--- src/rtl/uart_tx_scheduler.sv ---
// Round-robin scheduler sharing one UART transmitter among NUM_REQ byte sources, with
// multi-byte frame locking, a tx_done watchdog and a deferred baud-divisor update.
module uart_tx_scheduler #(
  parameter int          NUM_REQ     = 4,
  parameter logic [12:0] DEFAULT_DIV = 13'd433,
  parameter int          TIMEOUT_CYC = 131072
) (
  input  logic                       clk,
  input  logic                       rst_n,
  input  logic [NUM_REQ-1:0]         req,
  input  logic [8*NUM_REQ-1:0]       req_data,
  input  logic [NUM_REQ-1:0]         req_last,
  output logic [NUM_REQ-1:0]         ack,
  output logic                       tx_start,
  output logic [7:0]                 tx_data,
  input  logic                       tx_done,
  output logic [12:0]                uart_ctrl_tx,
  input  logic                       cfg_wr,
  input  logic [12:0]                cfg_div,
  output logic                       busy,
  output logic [$clog2(NUM_REQ)-1:0] grant_id,
  output logic                       err_timeout
);
  localparam int IDW = $clog2(NUM_REQ);
  localparam int WDW = $clog2(TIMEOUT_CYC);
  localparam logic [WDW-1:0] WD_LIMIT = WDW'(TIMEOUT_CYC - 1);

  typedef enum logic [1:0] {IDLE, START, WAIT, HOLD} state_e;

  state_e           state_q, state_d;
  logic [IDW-1:0]   last_grant_q, last_grant_d;
  logic [IDW-1:0]   grant_id_q, grant_id_d;
  logic             lock_q, lock_d;
  logic [NUM_REQ-1:0] ack_q, ack_d;
  logic             tx_start_q, tx_start_d;
  logic [7:0]       tx_data_q, tx_data_d;
  logic             err_q, err_d;
  logic [WDW-1:0]   wd_q, wd_d;
  logic [12:0]      div_q, div_d;
  logic [12:0]      pend_div_q, pend_div_d;
  logic             pend_valid_q, pend_valid_d;

  logic             win_found;
  logic [IDW-1:0]   win_idx;
  logic [IDW-1:0]   cand;
  logic             cfg_ok;

  // First requester at or after last_grant+1, wrapping modulo NUM_REQ.
  always_comb begin
    win_found = 1'b0;
    win_idx   = '0;
    cand      = '0;
    for (int k = 1; k <= NUM_REQ; k++) begin
      cand = IDW'((int'(last_grant_q) + k) % NUM_REQ);
      if (!win_found && req[cand]) begin
        win_found = 1'b1;
        win_idx   = cand;
      end
    end
  end

  assign cfg_ok = cfg_wr && (cfg_div != 13'd0);

  always_comb begin
    state_d      = state_q;
    last_grant_d = last_grant_q;
    grant_id_d   = grant_id_q;
    lock_d       = lock_q;
    tx_data_d    = tx_data_q;
    ack_d        = '0;
    tx_start_d   = 1'b0;
    err_d        = 1'b0;
    wd_d         = (wd_q == WD_LIMIT) ? wd_q : wd_q + WDW'(1);
    div_d        = div_q;
    pend_div_d   = pend_div_q;
    pend_valid_d = pend_valid_q;

    case (state_q)
      IDLE: begin
        if (win_found) begin
          tx_data_d      = req_data[8*win_idx +: 8];
          ack_d[win_idx] = 1'b1;
          grant_id_d     = win_idx;
          last_grant_d   = win_idx;
          lock_d         = ~req_last[win_idx];
          state_d        = START;
        end
      end
      START: begin
        tx_start_d = 1'b1;
        state_d    = WAIT;
      end
      WAIT: begin
        // tx_done takes priority over a watchdog expiry in the same cycle
        if (tx_done) begin
          state_d = lock_q ? HOLD : IDLE;
        end else if (wd_q == WD_LIMIT) begin
          err_d   = 1'b1;
          lock_d  = 1'b0;
          state_d = IDLE;
        end
      end
      HOLD: begin
        if (req[grant_id_q]) begin
          tx_data_d         = req_data[8*grant_id_q +: 8];
          ack_d[grant_id_q] = 1'b1;
          lock_d            = ~req_last[grant_id_q];
          state_d           = START;
        end else if (wd_q == WD_LIMIT) begin
          err_d   = 1'b1;
          lock_d  = 1'b0;
          state_d = IDLE;
        end
      end
      default: state_d = IDLE;
    endcase

    if (state_d != state_q) wd_d = '0;

    // Divisor changes only reach the transmitter while it is idle.
    if (state_q == IDLE) begin
      if (cfg_ok) div_d = cfg_div;
    end else if (state_d == IDLE) begin
      if (cfg_ok) div_d = cfg_div;
      else if (pend_valid_q) div_d = pend_div_q;
      pend_valid_d = 1'b0;
    end else if (cfg_ok) begin
      pend_div_d   = cfg_div;
      pend_valid_d = 1'b1;
    end
  end

  always_ff @(posedge clk or negedge rst_n) begin
    if (!rst_n) begin
      state_q      <= IDLE;
      last_grant_q <= IDW'(NUM_REQ - 1);
      grant_id_q   <= '0;
      lock_q       <= 1'b0;
      ack_q        <= '0;
      tx_start_q   <= 1'b0;
      tx_data_q    <= 8'h00;
      err_q        <= 1'b0;
      wd_q         <= '0;
      div_q        <= DEFAULT_DIV;
      pend_div_q   <= 13'd0;
      pend_valid_q <= 1'b0;
    end else begin
      state_q      <= state_d;
      last_grant_q <= last_grant_d;
      grant_id_q   <= grant_id_d;
      lock_q       <= lock_d;
      ack_q        <= ack_d;
      tx_start_q   <= tx_start_d;
      tx_data_q    <= tx_data_d;
      err_q        <= err_d;
      wd_q         <= wd_d;
      div_q        <= div_d;
      pend_div_q   <= pend_div_d;
      pend_valid_q <= pend_valid_d;
    end
  end

  assign ack          = ack_q;
  assign tx_start     = tx_start_q;
  assign tx_data      = tx_data_q;
  assign err_timeout  = err_q;
  assign grant_id     = grant_id_q;
  assign uart_ctrl_tx = div_q;
  assign busy         = (state_q != IDLE);

endmodule
--- config.mk ---
export PLATFORM = asap7
export DESIGN_NAME = uart_tx_scheduler
export DESIGN_NICKNAME = d
export VERILOG_FILES = /design/src/rtl/uart_tx_scheduler.sv
export SDC_FILE = /design/constraint.sdc
export NUM_CORES = 1
export LEC_CHECK = 0
export BUFFER_PORTS_ARGS = -buffer_cell BUFx2_ASAP7_75t_R
export CELL_PAD_IN_SITES_DETAIL_PLACEMENT = 0
export CELL_PAD_IN_SITES_GLOBAL_PLACEMENT = 1
export CORE_ASPECT_RATIO = 2
export CORE_MARGIN = 0.5
export CORE_UTILIZATION = 45
export CORNER = BC
export DETAILED_ROUTE_END_ITERATION = 8
export GPL_TIMING_DRIVEN = 0
export PLACE_DENSITY = 0.91
export SLEW_MARGIN = 20
export SYNTH_ARGS = -nofsm -noshare
export SYNTH_HDL_FRONTEND = slang
export SYNTH_SLANG_ARGS = --single-unit
--- constraint.sdc ---
# times in ps, capacitances in fF
create_clock -name clk -period 310 [get_ports clk]
set_input_delay 62 -clock clk [delete_from_list [all_inputs] [get_ports clk]]
set_output_delay 62 -clock clk [all_outputs]
set_load 3 [all_outputs]
==> impl_results.md, run 1 <==
- Core ar.: 131 µm²
- Hold Vio Cnt, Final: 0
- Num CTS Buffers: 9
- Hold_buf cts: 0
- Final nets: 663
- Die Area: about 160 µm²
- First-pass GRT wire length: 1960 µm
- Filler Cell Count: 743
- Pwr Density: 26,700 nW/µm²
- Grt ovf: 0
- Routed vias: 4,681
- Final WS setup: 42.1 ps
- Flop2flop setup slack: 56 ps
- Gr usage total: 9.47%
- Seq. cell area: 24.6 µm²
- Share of cells above drive strength 1: a little over a third
- CTS Sinks: 65
- Critical setup path kind: flop to output port
- Initial drt markers: approximately 120
- Resize count post-CTS: 0
- Clock network latency to the later pin of the worst-skew pair: 48 ps
- Synth Register Bits: 65
- Antenna cell count: 0
- Syn avg cell area: 0.134 µm²
- Critical path capture point type: output port
- Worst EP required: 248 ps
- Post CTS Setup Buffer Count: 0
- H-tree depth: 3
- Relative slew slack: approximately a quarter
- Total Wirelength: 1200 µm
- Clock transition at the registers of the reported paths: 18 ps
- Synth Cell Area: roughly 60 µm²
- Setup violations, final: 0
- Fmax: between 3 and 4 GHz
- Dpl hpwl: 899 µm
- RSZ-0062 raised after global routing: no
- Drt first pass iters: 6
- Max Cap Viol: 0
- Vias/cell: about 6.4
- DRT antenna net count: 0
- TNS Setup: 0 ps
- Die height: 17.3 µm
- Maximum VDD drop: 0.00625 V
- Ports: 87
- Syn-to-layout area delta: 23.8%
- Post-route DRC: 0
- Worst Tran Pin Value: approximately 240 ps
- Most frequent cells in the layout: 105 x BUFx2, 65 x DFFASRHQNx1, 65 x TIEHIx1, 62 x INVx1, 43 x AO21x1
- Commonest non-fill, non-tap cell in the layout: BUFx2
- Clk_skew: roughly 3.2 ps
- Number of global-route vias before repair: 4,372
- Slew Limit Fails: 0
- Drt wl/cell: about 1.6 µm
- Max Fanout on Critical Path: 10
- Setup crit start kind: flop
- Post-place setup slack: 50.3 ps
- Crit path DAT: 206 ps
- Rows: 60
- GP Congestion: approximately 0.55
- Initial Utilization: 45.6%
- Seq/Total Area, Yosys: 41.2%
- Multi-input logic area: 30.2 µm²
- Status: complete, no violations
- HP Class: input port to flop
- Die Wd: 9.15 µm
- Period utilization: ~86%
- I/O Buffers: 86
- Cell count after synthesis: 445
- Pin count of the biggest net entering global routing: 66
- CTS tree: built
- Post-synthesis cell type count: 31
- CTS Buffer Depth: 2
- Leakage: around 0.035 µW
- Min cycle time layout: 268 ps
- Syn. warnings: 1
- Root Buffer: BUFx4
==> through the flow <==
| stage | hold slack, ps | utilization (%) | area [µm²] | instances | power, µW |
|---|---|---|---|---|---|
| 2_1_floorplan | 36.2 | - | 62.6 | 509 | 1550 |
| 3_3_place_gp | 41.9 | 55.1 | 72.3 | 715 | 1750 |
| 3_5_place_dp | 42.1 | 55.1 | 72.3 | 715 | 1750 |
| 4_1_cts | 28.4 | 56.4 | 74.0 | 731 | 1980 |
| 5_1_grt | 25.9 | 56.4 | 74.0 | 731 | 2050 |
| 6_report | 29.1 | 56.4 | 74.0 | 731 | 1980 |
==> cells in the mapped netlist <==
cell	n	area (µm²)
OR5x1	2	0.233
BUFx3	5	0.437
OR2x2	12	1.05
AO222x2	1	0.175
AO31x2	2	0.467
NOR2x1	10	0.875
AO21x1	43	3.76
AND2x4	7	1.02
AOI221x1	1	0.204
OA21x2	29	2.96
AND3x1	36	3.15
DFFASRHQNx1	65	24.6
BUFx2	19	1.39
AO221x1	26	3.79
BUFx12f	1	0.262
AOI21x1	6	0.700
XNOR2x2	1	0.160
NAND2x1	36	3.15
AO32x1	6	0.700
OA211x2	15	1.75
NOR3x1	2	0.321
BUFx6f	1	0.146
OR4x1	7	0.714
AND3x2	2	0.204
AND2x2	20	1.75
OAI21x1	9	1.05
XOR2x2	5	0.802
OR3x1	11	0.962
TIEHIx1	1	0.0437
AND4x1	2	0.204
INVx1	62	2.71
==> path summary, 6_finish.rpt <==
path | startpoint | depth (start not counted) | endpoint
worst max-delay path | state_q[0]$_DFF_PN0_ | 5 | busy
worst min-delay path | cfg_div[9] | 2 | pend_div_q[9]$_DFFE_PN0P_
worst max register to register | grant_id[1]$_DFFE_PN0P_ | 9 | pend_div_q[7]$_DFFE_PN0P_
worst min register to register | pend_valid_q$_DFFE_PN0P_ | 1 | pend_valid_q$_DFFE_PN0P_
max in group asynchronous | rst_n | 1 | last_grant_q[1]$_DFFE_PN1P_
min in group asynchronous | rst_n | 1 | uart_ctrl_tx[6]$_DFFE_PN0P_
==> layer usage <==
metal / vias up / wire, µm / track usage, %
M2: 2475 / 412 / 19.8
M7: - / 0 / 0
M5: 0 / 46 / 3.34
M6: 0 / 0 / 0
M1: 1805 / - / -
M4: 77 / 108 / 2.64
M3: 324 / 630 / 20.4
==> worst max-delay path: stages, from the launching register on <==
cell,delay (ps)
DFFASRHQNx1,40
BUFx3,21
AND2x2,22
INVx1,22
BUFx2,29
BUFx2,21
==> state kept, by name, summed over array words and instances (netlist names) <==
| name | cells |
|---|---|
| wd_q | 17 |
| pend_div_q | 13 |
| uart_ctrl_tx | 13 |
| tx_data | 8 |
| ack | 4 |
| grant_id | 2 |
| last_grant_q | 2 |
| state_q | 2 |
| err_timeout | 1 |
| lock_q | 1 |
| pend_valid_q | 1 |
| tx_start | 1 |
==> area by class of cell <==
type | count | share of cell area, %
buffer | 26 | 3.01
clock buffer | 10 | 1.56
clock inverter | 6 | 0.670
inverter | 62 | 3.67
multi-input combinational | 291 | 40.7
sequential | 65 | 33.3
tap | 120 | 4.73
tie | 65 | 3.84
timing repair buffer | 86 | 8.47
==> where the power goes <==
group	internal [µW]	switching (µW)	total, µW
Sequential	468	71.8	539
Combinational	589	618	1210
Clock	102	127	229
==> logic make-up after synthesis <==
kind of cell / Yosys count / synth area share [%]
simple gates: 147 / 22.8
compound gates: 138 / 26.0
buf+inv: 88 / 8.27
flops: 65 / 41.2
xor+xnor: 6 / 1.61
other cells: 1 / 0.0732
Power figures use the tool's default switching activity.
==> run 2, diff against run 1 <==
--- a/config.mk
+++ b/config.mk
@@ -10,11 +10,11 @@
 export CELL_PAD_IN_SITES_GLOBAL_PLACEMENT = 1
 export CORE_ASPECT_RATIO = 2
 export CORE_MARGIN = 0.5
-export CORE_UTILIZATION = 45
+export CORE_UTILIZATION = 35
 export CORNER = BC
 export DETAILED_ROUTE_END_ITERATION = 8
 export GPL_TIMING_DRIVEN = 0
-export PLACE_DENSITY = 0.91
+export PLACE_DENSITY = 0.75
 export SLEW_MARGIN = 20
 export SYNTH_ARGS = -nofsm -noshare
 export SYNTH_HDL_FRONTEND = slang
==> constraint.sdc (replaced) <==
# times in ps, capacitances in fF
create_clock -name clk -period 250 [get_ports clk]
set_input_delay 50 -clock clk [delete_from_list [all_inputs] [get_ports clk]]
set_output_delay 50 -clock clk [all_outputs]
set_load 3 [all_outputs]
==> run 2 against run 1 <==
Clock skew grew 0.47 ps. Clock power rose by 24%. Clock-buffer cell count stayed put. Sequential share of layout area shrank 0.97 points. First-iteration DRC count increased by 24%. Flip-flop and latch count is the same. Wire length is 8.4% higher. Critical path type is now flop to flop. Largest cell class unchanged.
==> impl_results.md, run 2 (synthesis results as in run 1) <==
- Status: complete, no violations (unchanged)
- RR Startpoint: grant_id[1]$_DFFE_PN0P_ (unchanged)
- Rows: 68 (was 60)
- I/O Buffers: 86 (unchanged)
- Max Cap Viol: 0 (unchanged)
- Min cycle time layout: 242 ps
- GR Util M4: 1.62% (was 2.64%)
- DRT antenna net count: 0 (unchanged)
- Initial drt markers: 150 (was 121)
- Slowest stage delay, CP: 40 ps (about the same)
- M3 Track Usage GR: 16.8% (was 20.4%)
- Clock network latency to the later pin of the worst-skew pair: 48 ps (about the same)
- # placed instances: 731 (was 715)
- Finished Layout Cells: 760 (was 731)
- Drt wl/cell: 1.71 µm (was 1.64 µm)
- Filler Cell Count: 930 (was 743)
- Vias/cell: 6.24 (was 6.40)
- Overall power: 2500 µW (was 1980 µW)
- Flop2flop setup slack: 8 ps (was 56 ps)
- Max Fanout on Critical Path: 10 (unchanged)
- R2r endpoint: uart_ctrl_tx[7]$_DFFE_PN1P_ (was pend_div_q[7]$_DFFE_PN0P_)
- Core ar.: 169 µm² (was 131 µm²)
- Critical-path top delay cell: DFFASRHQNx1 (unchanged)
- Total Wirelength: 1300 µm (was 1200 µm)
- Initial Utilization: 35.5% (was 45.6%)
- CTS tree: built (unchanged)
- Setup violations, final: 0 (unchanged)
- Relative slew slack: 81.2% (was 25.7%)
- Top cell by count, worst path: BUFx3 (was BUFx2)
- Maximum VDD drop: 0.00697 V (was 0.00625 V)
- Setup crit start kind: flop (unchanged)
- Critical setup path kind: flop to flop (was flop to output port)
- Gr usage total: 8.18% (was 9.47%)
- Number of global-route vias before repair: 4,410 (was 4,372)
- Dpl hpwl: 952 µm (was 899 µm)
- Clk_skew: 3.70 ps (was 3.23 ps)
- Share of cells above drive strength 1: 38.0% (was 36.3%)
- Die Area: 200 µm² (was 158 µm²)
- Design area: 76.2 µm² (was 74.0 µm²)
- Clock transition at the registers of the reported paths: 17 ps (was 18 ps)
- Worst reg-to-reg path cell count: 8 (was 9)
- Post-route DRC: 0 (unchanged)
- Seq. cell area: 24.6 µm² (unchanged)
- Crit path cell chain: BUFx3, INVx1, OA211x2, OR3x1, AO32x2, NAND2x1, BUFx3, OA21x2 (was BUFx3, AND2x2, INVx1, BUFx2, BUFx2)
- Dpl cell area: 72.8 µm² (was 72.3 µm²)
- Worst EP required: 284 ps (was 248 ps)
- Pin count of the biggest net entering global routing: 66 (unchanged)
- Hold Vio Cnt, Final: 0 (unchanged)
- Worst setup path endpoint: uart_ctrl_tx[7]$_DFFE_PN1P_ (was busy)
- TNS Setup: 0 ps (unchanged)
- Crit path DAT: 276 ps (was 206 ps)
- Ports: 87 (unchanged)
- Root Buffer: BUFx4 (unchanged)
- CTS Sinks: 65 (unchanged)
- Die Wd: 10.2 µm (was 9.15 µm)
- WP depth: 8 (was 5)
- Worst path top cell family by delay: compound AO/OA/AOI/OAI gates (was buffers and inverters)
- Period utilization: 96.8%
- Crit path from: grant_id[1]$_DFFE_PN0P_ (was state_q[0]$_DFF_PN0_)
- WP buf/inv: 3 (was 4)
- Num CTS Buffers: 9 (unchanged)
- GP Congestion: 0.576 (was 0.551)
- Layer with the highest usage: M2 (was M3)
- Antenna cell count: 0 (unchanged)
- HP Class: input port to async pin (was input port to flop)
- Max FFs per register: 17 (unchanged)
- First-pass GRT wire length: 2060 µm (was 1960 µm)
- Drt first pass iters: 4 (was 6)
- Grt ovf: 0 (unchanged)
- Slew Limit Fails: 0 (unchanged)
- Most frequent cells in the layout: 103 x BUFx2, 65 x DFFASRHQNx1, 65 x TIEHIx1, 61 x INVx1, 43 x AO21x1 (was 105 x BUFx2, 65 x DFFASRHQNx1, 65 x TIEHIx1, 62 x INVx1, 43 x AO21x1)
- Final nets: 676 (was 663)
- Pwr Density: 32,900 nW/µm² (was 26,700 nW/µm²)
- Critical path capture point type: flop (was output port)
- Die height: 19.5 µm (was 17.3 µm)
- H-tree depth: 3 (unchanged)
- CTS Buffer Depth: 2 (unchanged)
- GR Util M2: 18.4% (was 19.8%)
- Leakage: 0.0373 µW (was 0.0352 µW)
- Layout Utilization: 45.2% (was 56.4%)
- Worst Tran Pin Value: 60.2 ps (was 238 ps)
- Commonest non-fill, non-tap cell in the layout: BUFx2 (unchanged)
- Routed vias: 4,746 (was 4,681)
- RSZ-0062 raised after global routing: no (unchanged)
- Fmax: 4.13 GHz
- Syn-to-layout area delta: 27.5% (was 23.8%)
- Largest Register: wd_q (unchanged)
- Multi-input logic area: 30.2 µm² (about the same)
## run 2: cell types whose count changed in the layout (fill, tap and decap cells not counted), sizes merged
cell / before / now
BUF: 122 / 135
## run 2: final cells by class
cell class | instances | area share (%)
Buffer | 26 | 3.14
Clock buffer | 10 | 1.51
Clock inverter | 6 | 0.631
Inverter | 62 | 3.58
Multi-Input combinational cell | 291 | 39.6
Sequential cell | 65 | 32.3
Tap cell | 136 | 5.20
Tie cell | 65 | 3.73
Timing Repair Buffer | 99 | 10.3
## run 2: worst min path at each step
stage / end
CTS: pend_div_q[6]$_DFFE_PN0P_
finish: uart_ctrl_tx[6]$_DFFE_PN0P_
floorplan: last_grant_q[0]$_DFFE_PN1P_
global route: uart_ctrl_tx[6]$_DFFE_PN0P_
detailed placement: pend_valid_q$_DFFE_PN0P_
global placement: pend_valid_q$_DFFE_PN0P_
## run 2: through the flow
step / hold slack [ps] / setup WS [ps]
after detailed placement: 42.4 / 0.0856
after global routing: 11.2 / 0.221
after floorplan: 24.2 / 16.3
after CTS: 16.7 / 2.46
final: 13.9 / 7.89
after global placement: 41.8 / 1.27
## run 2: routing by layer
metal	routed length, µm	up-vias
M1	-	1831
M2	487	2585
M6	0	0
M7	0	-
M3	656	261
M5	57	0
M4	95	69
## run 2: power breakdown
part           switching, µW  internal (µW)  leakage [µW]
clock network            156            126       0.00126
logic                    784            772        0.0286
registers               87.2            579       0.00745
total                   1030           1480        0.0373
## run 2: repair_timing
| action | in CTS | in global routing |
|---|---|---|
| hold buffers | 0 | 1 |
| setup buffers | 3 | 7 |
| endpoints found under the hold margin | 0 | 1 |
| gates resized for setup | 4 | 4 |
| endpoints found under the setup margin | 17 | 17 |
| pin swaps | 0 | 1 |
==> run 3, diff against run 2 <==
--- a/config.mk
+++ b/config.mk
@@ -13,6 +13,7 @@
 export CORE_UTILIZATION = 35
 export CORNER = BC
 export DETAILED_ROUTE_END_ITERATION = 8
+export GPL_ROUTABILITY_DRIVEN = 0
 export GPL_TIMING_DRIVEN = 0
 export PLACE_DENSITY = 0.75
 export SLEW_MARGIN = 20
==> constraint.sdc (replaced) <==
# times in ps, capacitances in fF
create_clock -name clk -period 250 [get_ports clk]
set_input_delay 50 -clock clk [delete_from_list [all_inputs] [get_ports clk]]
set_output_delay 50 -clock clk [all_outputs]
set_load 10 [all_outputs]
==> run 3 against run 2 <==
Largest cell class unchanged. Combinational power rose by 14%. Flip-flop and latch count did not move. Clock power barely moved. Via count barely moved. Critical path depth did not move. Setup slack improved by 0.071 ps. Utilization barely moved. Worst hold slack improved by 0.17 ps. Critical path type unchanged. Wire length rose by 0.23%. Sequential share of layout area barely moved.
==> impl_results.md, run 3 (synthesis results as in run 1) <==
- Status: complete, no violations (unchanged)
- Share of cells above drive strength 1: 37.9% (was 38.0%)
- Clock transition at the registers of the reported paths: 17 ps (about the same)
- Fmax: 4.13 GHz (about the same)
- HP Class: input port to async pin (unchanged)
- CTS Sinks: 65 (unchanged)
- Final WS setup: 7.96 ps (was 7.89 ps)
- Dpl hpwl: 952 µm (unchanged)
- Relative slew slack: 80.8% (was 81.2%)
- Dpl cell area: 72.8 µm² (unchanged)
- Hold Vio Cnt, Final: 0 (unchanged)
- Design area: 76.2 µm² (about the same)
- Vias/cell: 6.25 (was 6.24)
- Max Fanout on Critical Path: 10 (unchanged)
- Root Buffer: BUFx4 (unchanged)
- Worst Tran Pin Value: 61.6 ps (was 60.2 ps)
- Routed vias: 4,742 (was 4,746)
- Die height: 19.5 µm (unchanged)
- Leakage: 0.0373 µW (about the same)
- Antenna cell count: 0 (unchanged)
- Pin count of the biggest net entering global routing: 66 (unchanged)
- Clock network latency to the later pin of the worst-skew pair: 48 ps (about the same)
- Num CTS Buffers: 9 (unchanged)
- Die Wd: 10.2 µm (unchanged)
- Critical path capture point type: flop (unchanged)
- Maximum VDD drop: 0.00716 V (was 0.00697 V)
- Die Area: 200 µm² (unchanged)
- Initial drt markers: 107 (was 150)
- Finished Layout Cells: 759 (was 760)
- RSZ-0062 raised after global routing: no (unchanged)
- Gr usage total: 8.18% (unchanged)
- Final nets: 675 (was 676)
- Max FFs per register: 17 (unchanged)
- Initial Utilization: 35.5% (unchanged)
- Ports: 87 (unchanged)
- Most frequent cells in the layout: 101 x BUFx2, 65 x DFFASRHQNx1, 65 x TIEHIx1, 61 x INVx1, 43 x AO21x1 (was 103 x BUFx2, 65 x DFFASRHQNx1, 65 x TIEHIx1, 61 x INVx1, 43 x AO21x1)
- Worst EP required: 284 ps (about the same)
- Rows: 68 (unchanged)
- Slew Limit Fails: 0 (unchanged)
- H-tree depth: 3 (unchanged)
- Crit path DAT: 276 ps (about the same)
- Grt ovf: 0 (unchanged)
- Post-route DRC: 0 (unchanged)
- Largest Register: wd_q (unchanged)
- CTS tree: built (unchanged)
- Filler Cell Count: 929 (was 930)
- Drt wl/cell: 1.71 µm (about the same)
- First-pass GRT wire length: 2060 µm (unchanged)
- Commonest non-fill, non-tap cell in the layout: BUFx2 (unchanged)
- Number of global-route vias before repair: 4,410 (unchanged)
- # placed instances: 731 (unchanged)
- I/O Buffers: 86 (unchanged)
- Core ar.: 169 µm² (unchanged)
- Syn-to-layout area delta: 27.5% (about the same)
- Min cycle time layout: 242 ps (about the same)
- Period utilization: 96.8% (about the same)
- Pwr Density: 35,800 nW/µm² (was 32,900 nW/µm²)
- Critical setup path kind: flop to flop (unchanged)
- Layout Utilization: 45.2% (about the same)
- TNS Setup: 0 ps (unchanged)
- Setup violations, final: 0 (unchanged)
- Setup crit start kind: flop (unchanged)
- Post-place setup slack: 0.0856 ps (unchanged)
- Drt first pass iters: 4 (unchanged)
- Clk_skew: 3.68 ps (was 3.70 ps)
- Max Cap Viol: 0 (unchanged)
- Total Wirelength: 1300 µm (about the same)
- DRT antenna net count: 0 (unchanged)
- CTS Buffer Depth: 2 (unchanged)
## run 3: cell count changes in the layout (fill, tap and decap cells not counted)
| cell | before | now |
|---|---|---|
| BUFx2 | 103 | 101 |
| BUFx4f | 0 | 1 |
## run 3: stage by stage
stage / hold WS, ps / total power, µW
floorplan: 24.2 / 2140
global placement: 41.8 / 2400
detailed placement: 42.4 / 2410
CTS: 16.7 / 2700
global route: 11.2 / 2820
finish: 14.0 / 2730
## run 3: repair_timing
| item | in CTS | in global routing |
|---|---|---|
| hold endpoints to repair | 0 | 1 |
| pin swaps | 0 | 1 |
| gates resized for setup | 6 | 5 |
| setup endpoints to repair | 18 | 18 |
| setup buffers | 3 | 7 |
| hold buffers | 0 | 1 |
## run 3: where the power goes
part | total, µW | internal (µW) | switching, µW
clock | 283 | 126 | 157
combinational | 1780 | 775 | 1000
sequential | 666 | 579 | 87.2
## run 3: area by class of cell
| type | count | area, µm² | share of cell area [%] |
|---|---|---|---|
| tie cells | 65 | 2.84 | 3.73 |
| flip-flops and latches | 65 | 24.6 | 32.3 |
| clock inverters | 6 | 0.481 | 0.631 |
| multi-input cells | 291 | 30.2 | 39.6 |
| clock buffers | 10 | 1.15 | 1.51 |
| repair buffers | 99 | 7.92 | 10.4 |
| plain buffers | 25 | 2.30 | 3.02 |
| well taps | 136 | 3.97 | 5.20 |
| inverters | 62 | 2.73 | 3.58 |
## run 3: metal layers
layer	wire length [µm]	global-route usage [%]	up-vias	part of all wire [%]
M6	0	0	0	0
M5	57	3.09	0	4.4
M1	-	-	1829	-
M2	489	18.4	2579	38
M7	0	0	-	0
M4	95	1.62	70	7.3
M3	658	16.8	264	51
## run 3: worst paths after layout
path | from | end | slack (ps) | cells past startpoint
max in group asynchronous | rst_n | last_grant_q[1]$_DFFE_PN1P_ | 137 | 4
setup reg to reg | grant_id[1]$_DFFE_PN0P_ | uart_ctrl_tx[7]$_DFFE_PN1P_ | 8 | 8
hold / removal | rst_n | uart_ctrl_tx[6]$_DFFE_PN0P_ | 14 | 2
min in group clk | cfg_div[3] | pend_div_q[3]$_DFFE_PN0P_ | 19 | 2
hold reg to reg | pend_valid_q$_DFFE_PN0P_ | pend_valid_q$_DFFE_PN0P_ | 43 | 1
setup / recovery | grant_id[1]$_DFFE_PN0P_ | uart_ctrl_tx[7]$_DFFE_PN1P_ | 8 | 8
## run 3: worst max-delay path: stages (launching register included)
cell and delay [ps]:
DFFASRHQNx1 40, BUFx3 20, INVx1 14, OA211x2 32, OR3x1 28, AO32x2 33, NAND2x1 17, BUFx3 23
OA21x2 19
